==> config.mk <==
export PLATFORM = asap7
export DESIGN_NAME = execute_div
export DESIGN_NICKNAME = d
export VERILOG_FILES = /design/src/rtl/execute_div.sv
export SDC_FILE = /design/constraint.sdc
export NUM_CORES = 1
export LEC_CHECK = 0
export ABC_AREA = 1
export BUFFER_PORTS_ARGS = -buffer_cell BUFx2_ASAP7_75t_R
export CORE_ASPECT_RATIO = 1.2
export CORE_MARGIN = 0.5
export CORE_UTILIZATION = 50
export CORNER = BC
export DETAILED_ROUTE_END_ITERATION = 7
export PLACE_DENSITY = 0.72
export SYNTH_ARGS = -nofsm -noshare
export SYNTH_HDL_FRONTEND = slang
export SYNTH_SLANG_ARGS = --single-unit
export TNS_END_PERCENT = 100
==> constraint.sdc <==
# times in ps, capacitances in fF
create_clock -name clk -period 577 [get_ports clk]
set_clock_uncertainty 20 [all_clocks]
set_input_delay 0 -clock clk [delete_from_list [all_inputs] [get_ports clk]]
set_output_delay 0 -clock clk [all_outputs]
set_load 1 [all_outputs]
==> src/rtl/execute_div.sv <==
// Multi-cycle restoring radix-2 divider (DIV/DIVU), one quotient bit per cycle plus a sign-fix cycle.
// Optional macro DIV_ZERO_FAST_EN: a zero divisor skips the iteration and goes straight to the fix cycle.
module execute_div #(
   parameter int WIDTH = 32
) (
   input  logic               clk,
   input  logic               resetn,
   input  logic               valid,
   input  logic               is_signed,
   input  logic [WIDTH-1:0]   a,
   input  logic [WIDTH-1:0]   b,
   output logic               done,
   output logic [2*WIDTH-1:0] c
);

   localparam int CW = $clog2(WIDTH + 1);

   typedef enum logic [1:0] {IDLE, DOING, FIX} state_t;

   state_t           state, state_next;
   logic [CW-1:0]    count;
   logic [WIDTH-1:0] rem, quo, ub, ua;
   logic             neg_q, neg_r;
   logic             accept, zero_fast;
   logic [WIDTH:0]   rem_sh;
   logic             ge;
   logic [WIDTH-1:0] rem_step, quo_step;

   function automatic logic [WIDTH-1:0] abs_val(input logic [WIDTH-1:0] x, input logic en);
      return (en && x[WIDTH-1]) ? -x : x;
   endfunction

   function automatic logic [WIDTH-1:0] sign_fix(input logic [WIDTH-1:0] x, input logic neg);
      return neg ? -x : x;
   endfunction

   assign accept = (state == IDLE) && valid;
   assign ua     = abs_val(a, is_signed);
   assign done   = (state == IDLE);

`ifdef DIV_ZERO_FAST_EN
   assign zero_fast = (b == '0);
`else
   assign zero_fast = 1'b0;
`endif

   always_ff @(posedge clk) begin
      if (!resetn) state <= IDLE;
      else         state <= state_next;
   end

   always_comb begin
      state_next = state;
      case (state)
         IDLE:    if (valid) state_next = zero_fast ? FIX : DOING;
         DOING:   if (count == CW'(1)) state_next = FIX;
         FIX:     state_next = IDLE;
         default: state_next = IDLE;
      endcase
   end

   // Remainder never exceeds ub after a step, so the subtract fits in WIDTH bits.
   always_comb begin
      rem_sh   = {rem, quo[WIDTH-1]};
      ge       = rem_sh >= {1'b0, ub};
      rem_step = ge ? (rem_sh[WIDTH-1:0] - ub) : rem_sh[WIDTH-1:0];
      quo_step = {quo[WIDTH-2:0], ge};
   end

   always_ff @(posedge clk) begin
      if (accept) begin
         ub    <= abs_val(b, is_signed);
         neg_q <= is_signed & (a[WIDTH-1] ^ b[WIDTH-1]);
         neg_r <= is_signed & a[WIDTH-1];
         count <= CW'(WIDTH);
         if (zero_fast) begin
            rem <= ua;
            quo <= '1;
         end else begin
            rem <= '0;
            quo <= ua;
         end
      end else if (state == DOING) begin
         rem   <= rem_step;
         quo   <= quo_step;
         count <= count - CW'(1);
      end
   end

   // Only the fix edge publishes a result; a reset before it leaves c cleared.
   always_ff @(posedge clk) begin
      if (!resetn)            c <= '0;
      else if (state == FIX)  c <= {sign_fix(rem, neg_r), sign_fix(quo, neg_q)};
   end

endmodule

Word-level counts from Yosys, hierarchy flattened
Index checks and enable logic that the tools add are counted.
{"block": "totals", "ff_bits": 170, "latch_bits": 0, "ram_bits": 0, "mem_bits_ro": 0, "in_bits": 68, "output_inout_bits": 65, "elab_cells": 39, "memories": 0}
{"block": "op_classes", "add_sub_neg": 6, "multipliers": 0, "div_mod_pow": 0, "magnitude_cmp": 1, "n_eq_ne": 5, "shift": 0, "n_mux": 10, "bitwise": 3, "n_reduce_logical": 6}
{"cell": "2-to-1 mux 32 bit", "n": 7}
{"cell": "negator 32 bit", "n": 4}
{"cell": ">= comparator 33 x 32 -> 1 bit", "n": 1}
{"cell": "subtractor 32 bit", "n": 1}
{"cell": "== test 6 x 1 -> 1 bit (second input constant)", "n": 1}
{"cell": "subtractor 6 x 1 -> 6 bit (second input constant)", "n": 1}
{"cell": "2-to-1 mux 2 bit", "n": 2}
{"cell": "!= test 2 bit (second input constant)", "n": 2}
{"cell": "case mux 2 bit (2 select lines)", "n": 1}
{"cell": "logical AND 1 bit", "n": 3}
{"cell": "AND 1 bit", "n": 2}
{"cell": "== test 2 x 1 -> 1 bit (second input constant)", "n": 1}
{"cell": "== test 2 bit (second input constant)", "n": 1}
{"cell": "zero test 2 bit", "n": 1}
{"cell": "AND reduction 2 bit", "n": 1}
{"cell": "nonzero test 2 bit", "n": 1}
{"cell": "XOR 1 bit", "n": 1}

Longest topological paths before layout
Gate-level depths: netlist of run 1.
{"block": "depth", "word_depth": 3, "mapped_depth": 14, "ltp_nobuf": 14}

Worst setup path after synthesis of run 1
Ideal clock, no wire load.
{"block": "synth_path", "path_kind": "register to register", "from": "register rem[0]", "to": "register c[54]", "setup_time_ps": 15.1, "arrival_ps": 248.0, "required_ps": 541.9, "path_slack_ps": 293.9, "stages_incl_launch_ff": 10, "path_buffers": 0, "synth_period_minus_slack_ps": 283.1, "cell_sequence": "DFFHQNx1 > NAND2x1 > NOR3x1 > NAND3x1 > NOR2x1 > NAND3x1 > OAI21x1 > NAND2x1 > XOR2x2 > OA21x2"}
{"block": "synth_between", "elab_chain_cells": 2}
{"element": "start: declaration", "line_no": "22", "source": "logic [WIDTH-1:0] rem, quo, ub, ua;"}
{"element": "start signal: assignment", "line_no": "77", "source": "rem <= ua;"}
{"element": "start signal: assignment", "line_no": "84", "source": "rem <= rem_step;"}
{"element": "negator 32 bit", "line_no": "34", "source": "return neg ? -x : x;"}
{"element": "2-to-1 mux 32 bit", "line_no": "34"}
{"element": "end signal: assignment", "line_no": "93", "source": "else if (state == FIX) c <= {sign_fix(rem, neg_r), sign_fix(quo, neg_q)};"}
{"element": "end: declaration", "line_no": "13", "source": "output logic [2*WIDTH-1:0] c"}
No other way between the ends.
A chain may end at the register's enable or synchronous reset.

Worst setup path in the final report of run 1
{"block": "layout_path", "from": "register state[1]", "to": "register quo[1]"}
{"block": "layout_between", "elab_chain_cells": 3, "word_cells_on_any_way": 5, "classes_between": "1 x eq/ne; 1 x mux; 3 x reduce/logical"}
{"element": "start: declaration", "line_no": "20", "source": "state_t state, state_next;"}
{"element": "start signal: assignment", "line_no": "49", "source": "else state <= state_next;"}
{"element": "zero test 2 bit", "line_no": "37", "source": "assign accept = (state == IDLE) && valid;"}
{"element": "logical AND 1 bit", "line_no": "37"}
{"element": "2-to-1 mux 32 bit or nonzero test 2 bit (tied branches)"}
{"element": "end signal: assignment", "line_no": "81", "source": "quo <= ua;"}
{"element": "end signal: assignment", "line_no": "85", "source": "quo <= quo_step;"}
{"element": "end: declaration", "line_no": "22"}
Several ways; a longest one is shown, not always the timed one.

==> results of run 1 <==
[routing by layer]
| metal | vias up | track usage (%) | wire (µm) |
|---|---|---|---|
| M1 | 6510 | - | - |
| M2 | 8649 | 28.9 | 1800 |
| M3 | 816 | 28.5 | 2490 |
| M4 | 117 | 2.92 | 376 |
| M5 | 0 | 2.42 | 103 |
| M6 | 0 | 0 | 0 |
| M7 | - | 0 | 0 |
[report_power, final]
part,switching (mW),internal [mW]
Combinational,0.937,0.721
Sequential,0.131,0.581
Clock,0.227,0.380
Total,1.30,1.68
[stage by stage]
stage / hold slack (ps) / cells / util, %
final: 1.72 / 2381 / 60.9
after CTS: 0.298 / 2381 / 60.9
after floorplan: -19.8 / 1785 / -
after detailed placement: -4.59 / 2017 / 52.5
after global routing: 1.05 / 2381 / 60.9
after global placement: -4.47 / 2017 / 52.5
[registers in the layout (all words and copies together) (netlist names)]
register and flops:
c 64, count 6, neg_q 1, neg_r 1, quo 32, rem 32, state 2, ub 32
[area by class of cell]
type                       count  area share, %
sequential                   170           19.9
multi-input combinational   1239           54.9
clock buffer                  23           2.91
clock inverter                 9           1.05
inverter                     305           5.44
tap                          164           1.92
timing repair buffer         471           13.8
[worst max-delay path: cells and delay by family (launching register included)]
| kind | cells | cell delay, ps |
|---|---|---|
| DFF | 1 | 75 |
| and+or+nand+nor | 1 | 74 |
| buffers and inverters | 4 | 161 |
| AOI/OAI and AO/OA | 3 | 43 |
[cell usage after synthesis, types with 9 or more instances]
| cell type | count |
|---|---|
| OR2x2 | 9 |
| XOR2x2 | 124 |
| BUFx2 | 54 |
| NOR2x2 | 21 |
| OA21x2 | 126 |
| NAND3x1 | 32 |
| NAND2x2 | 10 |
| OAI21x1 | 169 |
| DFFHQNx1 | 170 |
| XNOR2x2 | 34 |
| AO21x1 | 106 |
| AOI21x1 | 111 |
| INVx1 | 296 |
| OAI22x1 | 10 |
| AND3x1 | 40 |
| NAND2x1 | 175 |
| NOR2x1 | 186 |
| AND2x2 | 40 |
| OR4x1 | 11 |
| AO32x1 | 12 |
[cells by family (layout without fill, tap and decap cells)]
kind of cell	count (synthesis)	in the layout
and+or+nand+nor	535	535
AOI/OAI and AO/OA	539	539
buffers and inverters	376	808
xor gates and xnor gates	163	163
DFF	170	170
adders and majority gates	2	2
[worst min path at each step]
stage,to,slack [ps],cells past startpoint
after global routing,quo[29],1,8
after global placement,ub[18],-4,3
final,ub[21],2,8
after floorplan,ub[18],-20,2
after detailed placement,ub[18],-5,3
after CTS,ub[21],0.3,8
==> results.sh, run 1 <==
export IMPL_synth_area_top_cells="DFFHQNx1 (24%), XOR2x2 (9.7%), OAI21x1 (9.6%)"
export IMPL_multiInputGateArea_um2=137
export IMPL_grt_pass1_vias=15200
export IMPL_clk_path_buf_depth=2
export IMPL_p_total_mw=2.98
export IMPL_rsz0062_at_grt="false"
export IMPL_die_x_um=19.5
export IMPL_placed_area_um2=215
export IMPL_hpwl_um=3520
export IMPL_clk_pin_slew_ps=13
export IMPL_fillCellCount=2105
export IMPL_viasPerCell=6.76
export IMPL_r2r_end="quo[1]"
export IMPL_cts_resized=0
export IMPL_fin_crit_sh_pct=67.9
export IMPL_final_cell_mix="BUFx2 (465), INVx1 (295), NOR2x1 (185)"
export IMPL_tns_ps=0
export IMPL_synth_compound_area_share_pct=28.3
export IMPL_grt_pass1_wl_um=7580
export IMPL_worstPathMaxFanout=27
export IMPL_slew_headroom_pct=20.5
export IMPL_cts_tree="done"
export IMPL_yosys_area_share_adder_pct=0.163
export IMPL_arrival_ps=427
export IMPL_num_vias=16100
export IMPL_final_common_cell="BUFx2"
export IMPL_path_class="reg2reg"
export IMPL_yosysTopAreaCellShare_pct=24.1
export IMPL_finalHoldViolCount=0
export IMPL_synthDistinctLibCells=39
export IMPL_layout_min_cycle_time_ps=392
export IMPL_grt_max_degree=75
export IMPL_coreArea_um2=409
export IMPL_hold_path_class="in2reg"
export IMPL_cp_cell_sequence="AND3x2 > INVx1 > BUFx3 > OA21x2 > AO21x1 > BUFx2 > OAI21x1 > BUFx2"
export IMPL_syn_inst=1785
export IMPL_finalNetCount=2273
export IMPL_grt_ovfl_total=0
export IMPL_synth_comb_area_leader="compound AO/OA/AOI/OAI gates"
export IMPL_diodes=0
export IMPL_reg2reg_slack_ps=185
export IMPL_grt_util_all_layers_pct=13.0
export IMPL_synth_warnings=1
export IMPL_syn_nets=1854
export IMPL_crit_start="state[1]"
export IMPL_std_cell_rows=82
export IMPL_gp_congestion=0.602
export IMPL_synthArstFlopShare_pct=0
export IMPL_ir_drop_mv=4.35
export IMPL_p_leak_nw=162
export IMPL_cts_buffers=17
export IMPL_root_buffer="BUFx8"
export IMPL_die_area_um2=453
export IMPL_synth_xor_area_share_pct=12.7
export IMPL_cts_sinks=170
export IMPL_critPathCapture="quo[1]"
export IMPL_cpPeakStageDelay_ps=82
export IMPL_port_buffers=132
export IMPL_drive_gt1_share_pct=39.8
export IMPL_drv_slew=0
export IMPL_ios=133
export IMPL_tightestPinTransition_ps=254
export IMPL_stdcell_area_um2=249
export IMPL_routed_wl_um=4770
export IMPL_synth_simple_area_share_pct=25.1
export IMPL_h_tree_depth=4
export IMPL_cp_start_kind="flip-flop"
export IMPL_crit_required_ps=612
export IMPL_outcome="finished, final reports clean"
export IMPL_cts_hold_buf=332
export IMPL_p_per_area_nw_per_um2=12000
export IMPL_seq_area_um2=49.6
export IMPL_syn_avg_cell_area_um2=0.115
export IMPL_synth_seq_area_share_pct=24.1
export IMPL_postCtsSetupRepairBufs=0
export IMPL_wl_per_cell_um=2.00
export IMPL_yosys_most_used_dff="DFFHQNx1"
export IMPL_ys_ff_latch=170
export IMPL_setup_violations=0
export IMPL_dr_pass1_iters=4
export IMPL_netlist_area_um2=206
export IMPL_dp_slack_ps=202
export IMPL_clock_fmax_mhz=2550
export IMPL_start_util_pct=50.3
export IMPL_drc=0
export IMPL_cap_viol_max_count=0
export IMPL_chipHeight_um=23.2
export IMPL_endpoint_kind="flip-flop"
export IMPL_layout_setup_ws_ps=185
export IMPL_synth_top_cell_by_area="DFFHQNx1"
export IMPL_r2r_worst_path_cells=8
export IMPL_min_from="b[21]"
export IMPL_ant_nets=0
export IMPL_drt_initial_drc_count=207
export IMPL_regToRegStartpoint="state[1]"
export IMPL_syn_to_final_growth_pct=20.9
export IMPL_worst_path_max_delay_cell="INVx1"
export IMPL_path_common_cell="BUFx2"
export IMPL_insertion_delay_ps=64
(Power assumes the default switching activity.)
==> run 2, diff against run 1 <==
==> constraint.sdc (replaced) <==
# times in ps, capacitances in fF
create_clock -name clk -period 385 [get_ports clk]
set_clock_uncertainty 20 [all_clocks]
set_input_delay 0 -clock clk [delete_from_list [all_inputs] [get_ports clk]]
set_output_delay 0 -clock clk [all_outputs]
set_load 1 [all_outputs]
==> run 2 against run 1 <==
  * Sequential share of layout area barely moved
  * Die area unchanged
  * Sequential power grew 50%
  * First-iteration DRC count decreased by 8.2%
  * Cell count grew 0.46%
  * Hold slack gained 0.52 ps
  * Worst setup slack got worse by 120 ps
  * Wire length down 0.59%
  * Core utilization is essentially flat
  * Register-to-register slack worse by 120 ps
  * Largest power group unchanged
==> results.sh, run 2 (synthesized netlist as in run 1, its figures left out) <==
export IMPL_largest_reg_flops=64
export IMPL_arrival_ps=353
export IMPL_seq_area_um2=49.6
export IMPL_drv_slew=0
export IMPL_p_leak_nw=163
export IMPL_postLayoutCoreUtil_pct=60.9
export IMPL_grt_pass1_vias=15200
export IMPL_path_buf_inv=4
export IMPL_ant_nets=0
export IMPL_layout_min_cycle_time_ps=323
export IMPL_cap_viol_max_count=0
export IMPL_grt_pass1_wl_um=7500
export IMPL_chipHeight_um=23.2
export IMPL_top_register="c"
export IMPL_crit_required_ps=415
export IMPL_finalHoldViolCount=0
export IMPL_dr_pass1_iters=4
export IMPL_r2r_worst_path_cells=14
export IMPL_coreArea_um2=409
export IMPL_regToRegStartpoint="rem[10]"
export IMPL_syn_to_final_growth_pct=21.0
export IMPL_r2r_end="rem[3]"
export IMPL_setup_violations=0
export IMPL_hold_path_class="in2reg"
export IMPL_die_x_um=19.5
export IMPL_reg2reg_slack_ps=62
export IMPL_ios=133
export IMPL_dp_cells=2022
export IMPL_cts_tree="done"
export IMPL_fin_crit_sh_pct=84.0
export IMPL_ir_drop_mv=5.95
export IMPL_outcome="finished, final reports clean"
export IMPL_grt_ovfl_total=0
export IMPL_root_buffer="BUFx8"
export IMPL_endpoint_kind="flip-flop"
export IMPL_die_area_um2=453
export IMPL_slew_headroom_pct=40.1
export IMPL_fillCellCount=2113
export IMPL_cp_depth=14
export IMPL_cp_start_kind="flip-flop"
export IMPL_gp_congestion=0.616
export IMPL_port_buffers=132
export IMPL_m2_length_um=1810
export IMPL_cpPeakStageDelay_ps=60
export IMPL_grt_max_degree=65
export IMPL_start_util_pct=50.3
export IMPL_clk_pin_slew_ps=12
export IMPL_tns_ps=0
export IMPL_drt_initial_drc_count=190
export IMPL_num_vias=16300
export IMPL_wl_per_cell_um=1.98
export IMPL_final_common_cell="BUFx2"
export IMPL_wl_m4_um=384
export IMPL_path_class="reg2reg"
export IMPL_instances_no_fill=2392
export IMPL_cp_top_family="simple AND/OR/NAND/NOR gates"
export IMPL_diodes=0
export IMPL_tightestPinTransition_ps=192
export IMPL_insertion_delay_ps=63
export IMPL_p_per_area_nw_per_um2=17600
export IMPL_clk_path_buf_depth=2
export IMPL_worstPathMaxFanout=27
export IMPL_multiInputGateArea_um2=137
export IMPL_worst_path_max_delay_cell="DFFHQNx1"
export IMPL_hold_depth=8
export IMPL_rsz0062_at_grt="false"
export IMPL_cts_sinks=170
export IMPL_viasPerCell=6.80
export IMPL_wl_m3_um=2440
export IMPL_finalNetCount=2284
export IMPL_final_cell_mix="BUFx2 (470), INVx1 (295), NOR2x1 (185)"
export IMPL_hold_end="ub[21]"
export IMPL_drive_gt1_share_pct=40.1
export IMPL_grt_util_all_layers_pct=12.8
export IMPL_h_tree_depth=4
export IMPL_std_cell_rows=82
export IMPL_routed_wl_um=4740
export IMPL_drc=0
export IMPL_hpwl_um=3500
export IMPL_min_from="b[21]"
export IMPL_cp_cell_sequence="INVx4 > NAND2x1 > NAND2x1 > NOR2x1 > NAND2x1 > NOR2x1 > AND2x4 > INVx1 > OAI21x1 > INVx1 > NAND2x2 > BUFx6f > NOR2x1 > OAI21x1"
export IMPL_cts_buffers=17
export IMPL_clock_fmax_mhz=3090
[run 2: changes by cell type in the layout (fill, tap and decap cells not counted)]
cell	previous run	this run
CKINVDCx10	0	1
BUFx24	4	1
INVx5	0	2
INVx6	0	1
BUFx2	465	470
BUFx12	0	1
INVx8	2	3
BUFx6f	0	5
CKINVDCx6p67	3	1
CKINVDCx5p33	4	2
CKINVDCx8	0	2
[run 2: how the worst max path moves through the flow]
stage,from,end
6_report,rem[10],rem[3]
5_1_grt,rem[10],rem[3]
4_1_cts,rem[10],rem[0]
3_5_place_dp,rem[10],rem[5]
3_3_place_gp,rem[10],rem[7]
2_1_floorplan,rem[0],c[54]
[run 2: layout make-up]
type | instances | share of cell area, %
inverter | 305 | 5.43
timing repair buffer | 482 | 14.3
clock inverter | 12 | 1.10
tap | 164 | 1.92
clock buffer | 20 | 2.45
sequential | 170 | 19.9
multi-input combinational | 1239 | 54.9
[run 2: where the power goes]
part / total, mW / internal, mW / switching (mW)
combinational: 2.49 / 1.08 / 1.40
sequential: 1.07 / 0.871 / 0.196
clock: 0.839 / 0.488 / 0.351
total: 4.39 / 2.44 / 1.95
[run 2: layer usage]
layer | GRT usage, % | up-vias
M7 | 0 | -
M6 | 0 | 2
M5 | 2.49 | 2
M4 | 2.29 | 142
M3 | 27.7 | 912
M2 | 29.2 | 8666
M1 | - | 6535
[run 2: what timing repair did]
action | 4_1_cts | 5_1_grt
setup buffers | 0 | 0
gates resized for setup | 0 | 0
hold endpoints to repair | 93 | 0
hold buffers | 338 | 0
[run 2: worst min-delay path: cells and delay by family]
kind | cells | cell delay (ps)
buffers and inverters | 6 | 71
xor gates and xnor gates | 1 | 16
AOI/OAI and AO/OA | 1 | 6
[run 2: through the flow]
| stage | cell area, µm² | power, mW | worst slack (ps) | hold WS (ps) |
|---|---|---|---|---|
| after floorplan | 206 | 3.20 | 102 | -19.8 |
| after detailed placement | 216 | 3.41 | 70.5 | -4.76 |
| after global routing | 249 | 4.52 | 53.5 | 2.69 |
| after CTS | 249 | 4.38 | 68.2 | 0.117 |
| final | 249 | 4.39 | 61.7 | 2.24 |
| after global placement | 216 | 3.39 | 73.9 | -4.76 |
==> run 3, diff against run 2 <==
==> constraint.sdc (replaced) <==
# times in ps, capacitances in fF
create_clock -name clk -period 310 [get_ports clk]
set_clock_uncertainty 20 [all_clocks]
set_input_delay 0 -clock clk [delete_from_list [all_inputs] [get_ports clk]]
set_output_delay 0 -clock clk [all_outputs]
set_load 1 [all_outputs]
==> run 3 against run 2 <==
  * The flow now finishes with violations (negative setup slack)
  * Wire length grew 0.80%
  * First-iteration DRC count shrank 10%
  * Sequential share of layout area shrank 0.29 points
  * Via count grew 0.24%
  * Sequential cell count is the same
  * Clock power grew 30%
  * Critical path depth shrank 5
  * Clock-buffer cell count grew 1
  * Cell count grew 1.4%
  * Hold slack is essentially flat
  * Sequential power grew 20%
  * Largest power group unchanged
==> results.sh, run 3 (synthesized netlist as in run 1, its figures left out) <==
export IMPL_largest_reg_flops=64
export IMPL_violations="negative setup slack"
export IMPL_r2r_worst_path_cells=9
export IMPL_cts_buffers=17
export IMPL_ir_drop_mv=9.25
export IMPL_cpPeakStageDelay_ps=54
export IMPL_hold_depth=7
export IMPL_cp_cell_sequence="BUFx3 > INVx1 > NOR2x1 > NOR2x2 > BUFx6f > AO32x1 > BUFx2 > AO21x1 > BUFx2"
export IMPL_layout_min_cycle_time_ps=316
export IMPL_grt_pass1_vias=15400
export IMPL_postLayoutCoreUtil_pct=61.8
export IMPL_port_buffers=132
export IMPL_routed_wl_um=4780
export IMPL_tns_ps=-5.96
export IMPL_worstPathMaxFanout=52
export IMPL_insertion_delay_ps=64
export IMPL_ios=133
export IMPL_drt_initial_drc_count=171
export IMPL_path_common_cell="BUFx2"
export IMPL_postCtsSetupRepairBufs=0
export IMPL_top_register="c"
export IMPL_regToRegStartpoint="state[1]"
export IMPL_die_area_um2=453
export IMPL_chipHeight_um=23.2
export IMPL_coreArea_um2=409
export IMPL_min_from="a[24]"
export IMPL_path_class="reg2reg"
export IMPL_grt_max_degree=63
export IMPL_viasPerCell=6.72
export IMPL_p_per_area_nw_per_um2=22100
export IMPL_fin_crit_sh_pct=102
export IMPL_drv_slew=0
export IMPL_dr_pass1_iters=4
export IMPL_layout_setup_ws_ps=-5.96
export IMPL_ant_nets=0
export IMPL_start_util_pct=50.3
export IMPL_cts_tree="done"
export IMPL_finalNetCount=2318
export IMPL_root_buffer="BUFx8"
export IMPL_tightestPinTransition_ps=202
export IMPL_reg2reg_slack_ps=-6
export IMPL_worst_path_max_delay_cell="AO32x1"
export IMPL_diodes=0
export IMPL_die_x_um=19.5
export IMPL_h_tree_depth=4
export IMPL_drc=0
export IMPL_syn_to_final_growth_pct=22.7
export IMPL_clock_fmax_mhz=3160
export IMPL_num_vias=16300
export IMPL_arrival_ps=350
export IMPL_p_leak_nw=167
export IMPL_hold_end="quo[24]"
export IMPL_clk_path_buf_depth=2
export IMPL_grt_util_all_layers_pct=13.0
export IMPL_cap_viol_max_count=0
export IMPL_r2r_end="quo[0]"
export IMPL_setup_violations=1
export IMPL_grt_ovfl_total=0
export IMPL_final_common_cell="BUFx2"
export IMPL_outcome="finished, violations left"
export IMPL_drive_gt1_share_pct=41.0
export IMPL_grt_pass1_wl_um=7560
export IMPL_wl_per_cell_um=1.97
export IMPL_cts_hold_buf=335
export IMPL_cts_resized=0
export IMPL_stdcell_area_um2=253
export IMPL_std_cell_rows=82
export IMPL_hpwl_um=3610
export IMPL_endpoint_kind="flip-flop"
export IMPL_crit_required_ps=344
export IMPL_hold_path_class="in2reg"
export IMPL_fin_hold_ws_ps=2.26
export IMPL_rsz0062_at_grt="false"
export IMPL_clk_pin_slew_ps=12
export IMPL_cp_start_kind="flip-flop"
export IMPL_gp_congestion=0.613
export IMPL_dp_slack_ps=20.4
export IMPL_placed_area_um2=219
export IMPL_cts_sinks=170
export IMPL_finalHoldViolCount=0
export IMPL_slew_headroom_pct=37.0
export IMPL_final_cell_mix="BUFx2 (469), INVx1 (295), NOR2x1 (185)"
run 3: changes by cell type in the layout (fill, tap and decap cells not counted), moves of 2 or more:
cell,before,now
CKINVDCx6p67,1,3
INVx5,2,0
CKINVDCx8,2,0
BUFx3,7,40
BUFx6f,5,8
run 3: critical path, delay by kind of cell (launching register included):
family / cells / cell delay, ps
compound gates: 2 / 69
simple gates: 2 / 43
flops: 1 / 39
buf+inv: 5 / 85
run 3: cell type report:
class | count | area [µm²]
fill | 2106 | 156
clock buffer | 21 | 6.49
multi-input combinational | 1239 | 137
clock inverter | 11 | 2.80
timing repair buffer | 516 | 38.8
sequential | 170 | 49.6
inverter | 305 | 13.5
tap | 164 | 4.78
run 3: worst max-delay path by stage:
stage          startpoint      end  slack [ps]  depth (start not counted)
5_1_grt           rem[10]   quo[0]           2                         14
3_5_place_dp      rem[10]  rem[20]          20                         14
6_report         state[1]   quo[0]          -6                          9
3_3_place_gp      rem[10]  rem[20]          24                         13
4_1_cts           rem[10]   quo[0]          10                         14
2_1_floorplan      rem[0]    c[54]          27                          9
run 3: power breakdown:
group / switching [mW] / leakage, nW / internal, mW
sequential: 0.198 / 27.1 / 1.08
combinational: 1.81 / 132 / 1.41
clock: 0.444 / 7.91 / 0.646
total: 2.45 / 167 / 3.13
run 3: stage by stage:
stage | total power [mW] | cells
floorplan | 3.98 | 1785
global placement | 4.30 | 2058
CTS | 5.56 | 2425
detailed placement | 4.32 | 2058
finish | 5.58 | 2426
global route | 5.74 | 2426
run 3: layer usage:
layer  global-route usage, %  up-vias  routed length (µm)
M7                         0        -                   0
M2                      29.4     8742                1800
M5                      2.67        0                 114
M1                         -     6600                   -
M6                         0        0                   0
M3                      28.5      837                2500
M4                      2.11      119                 364
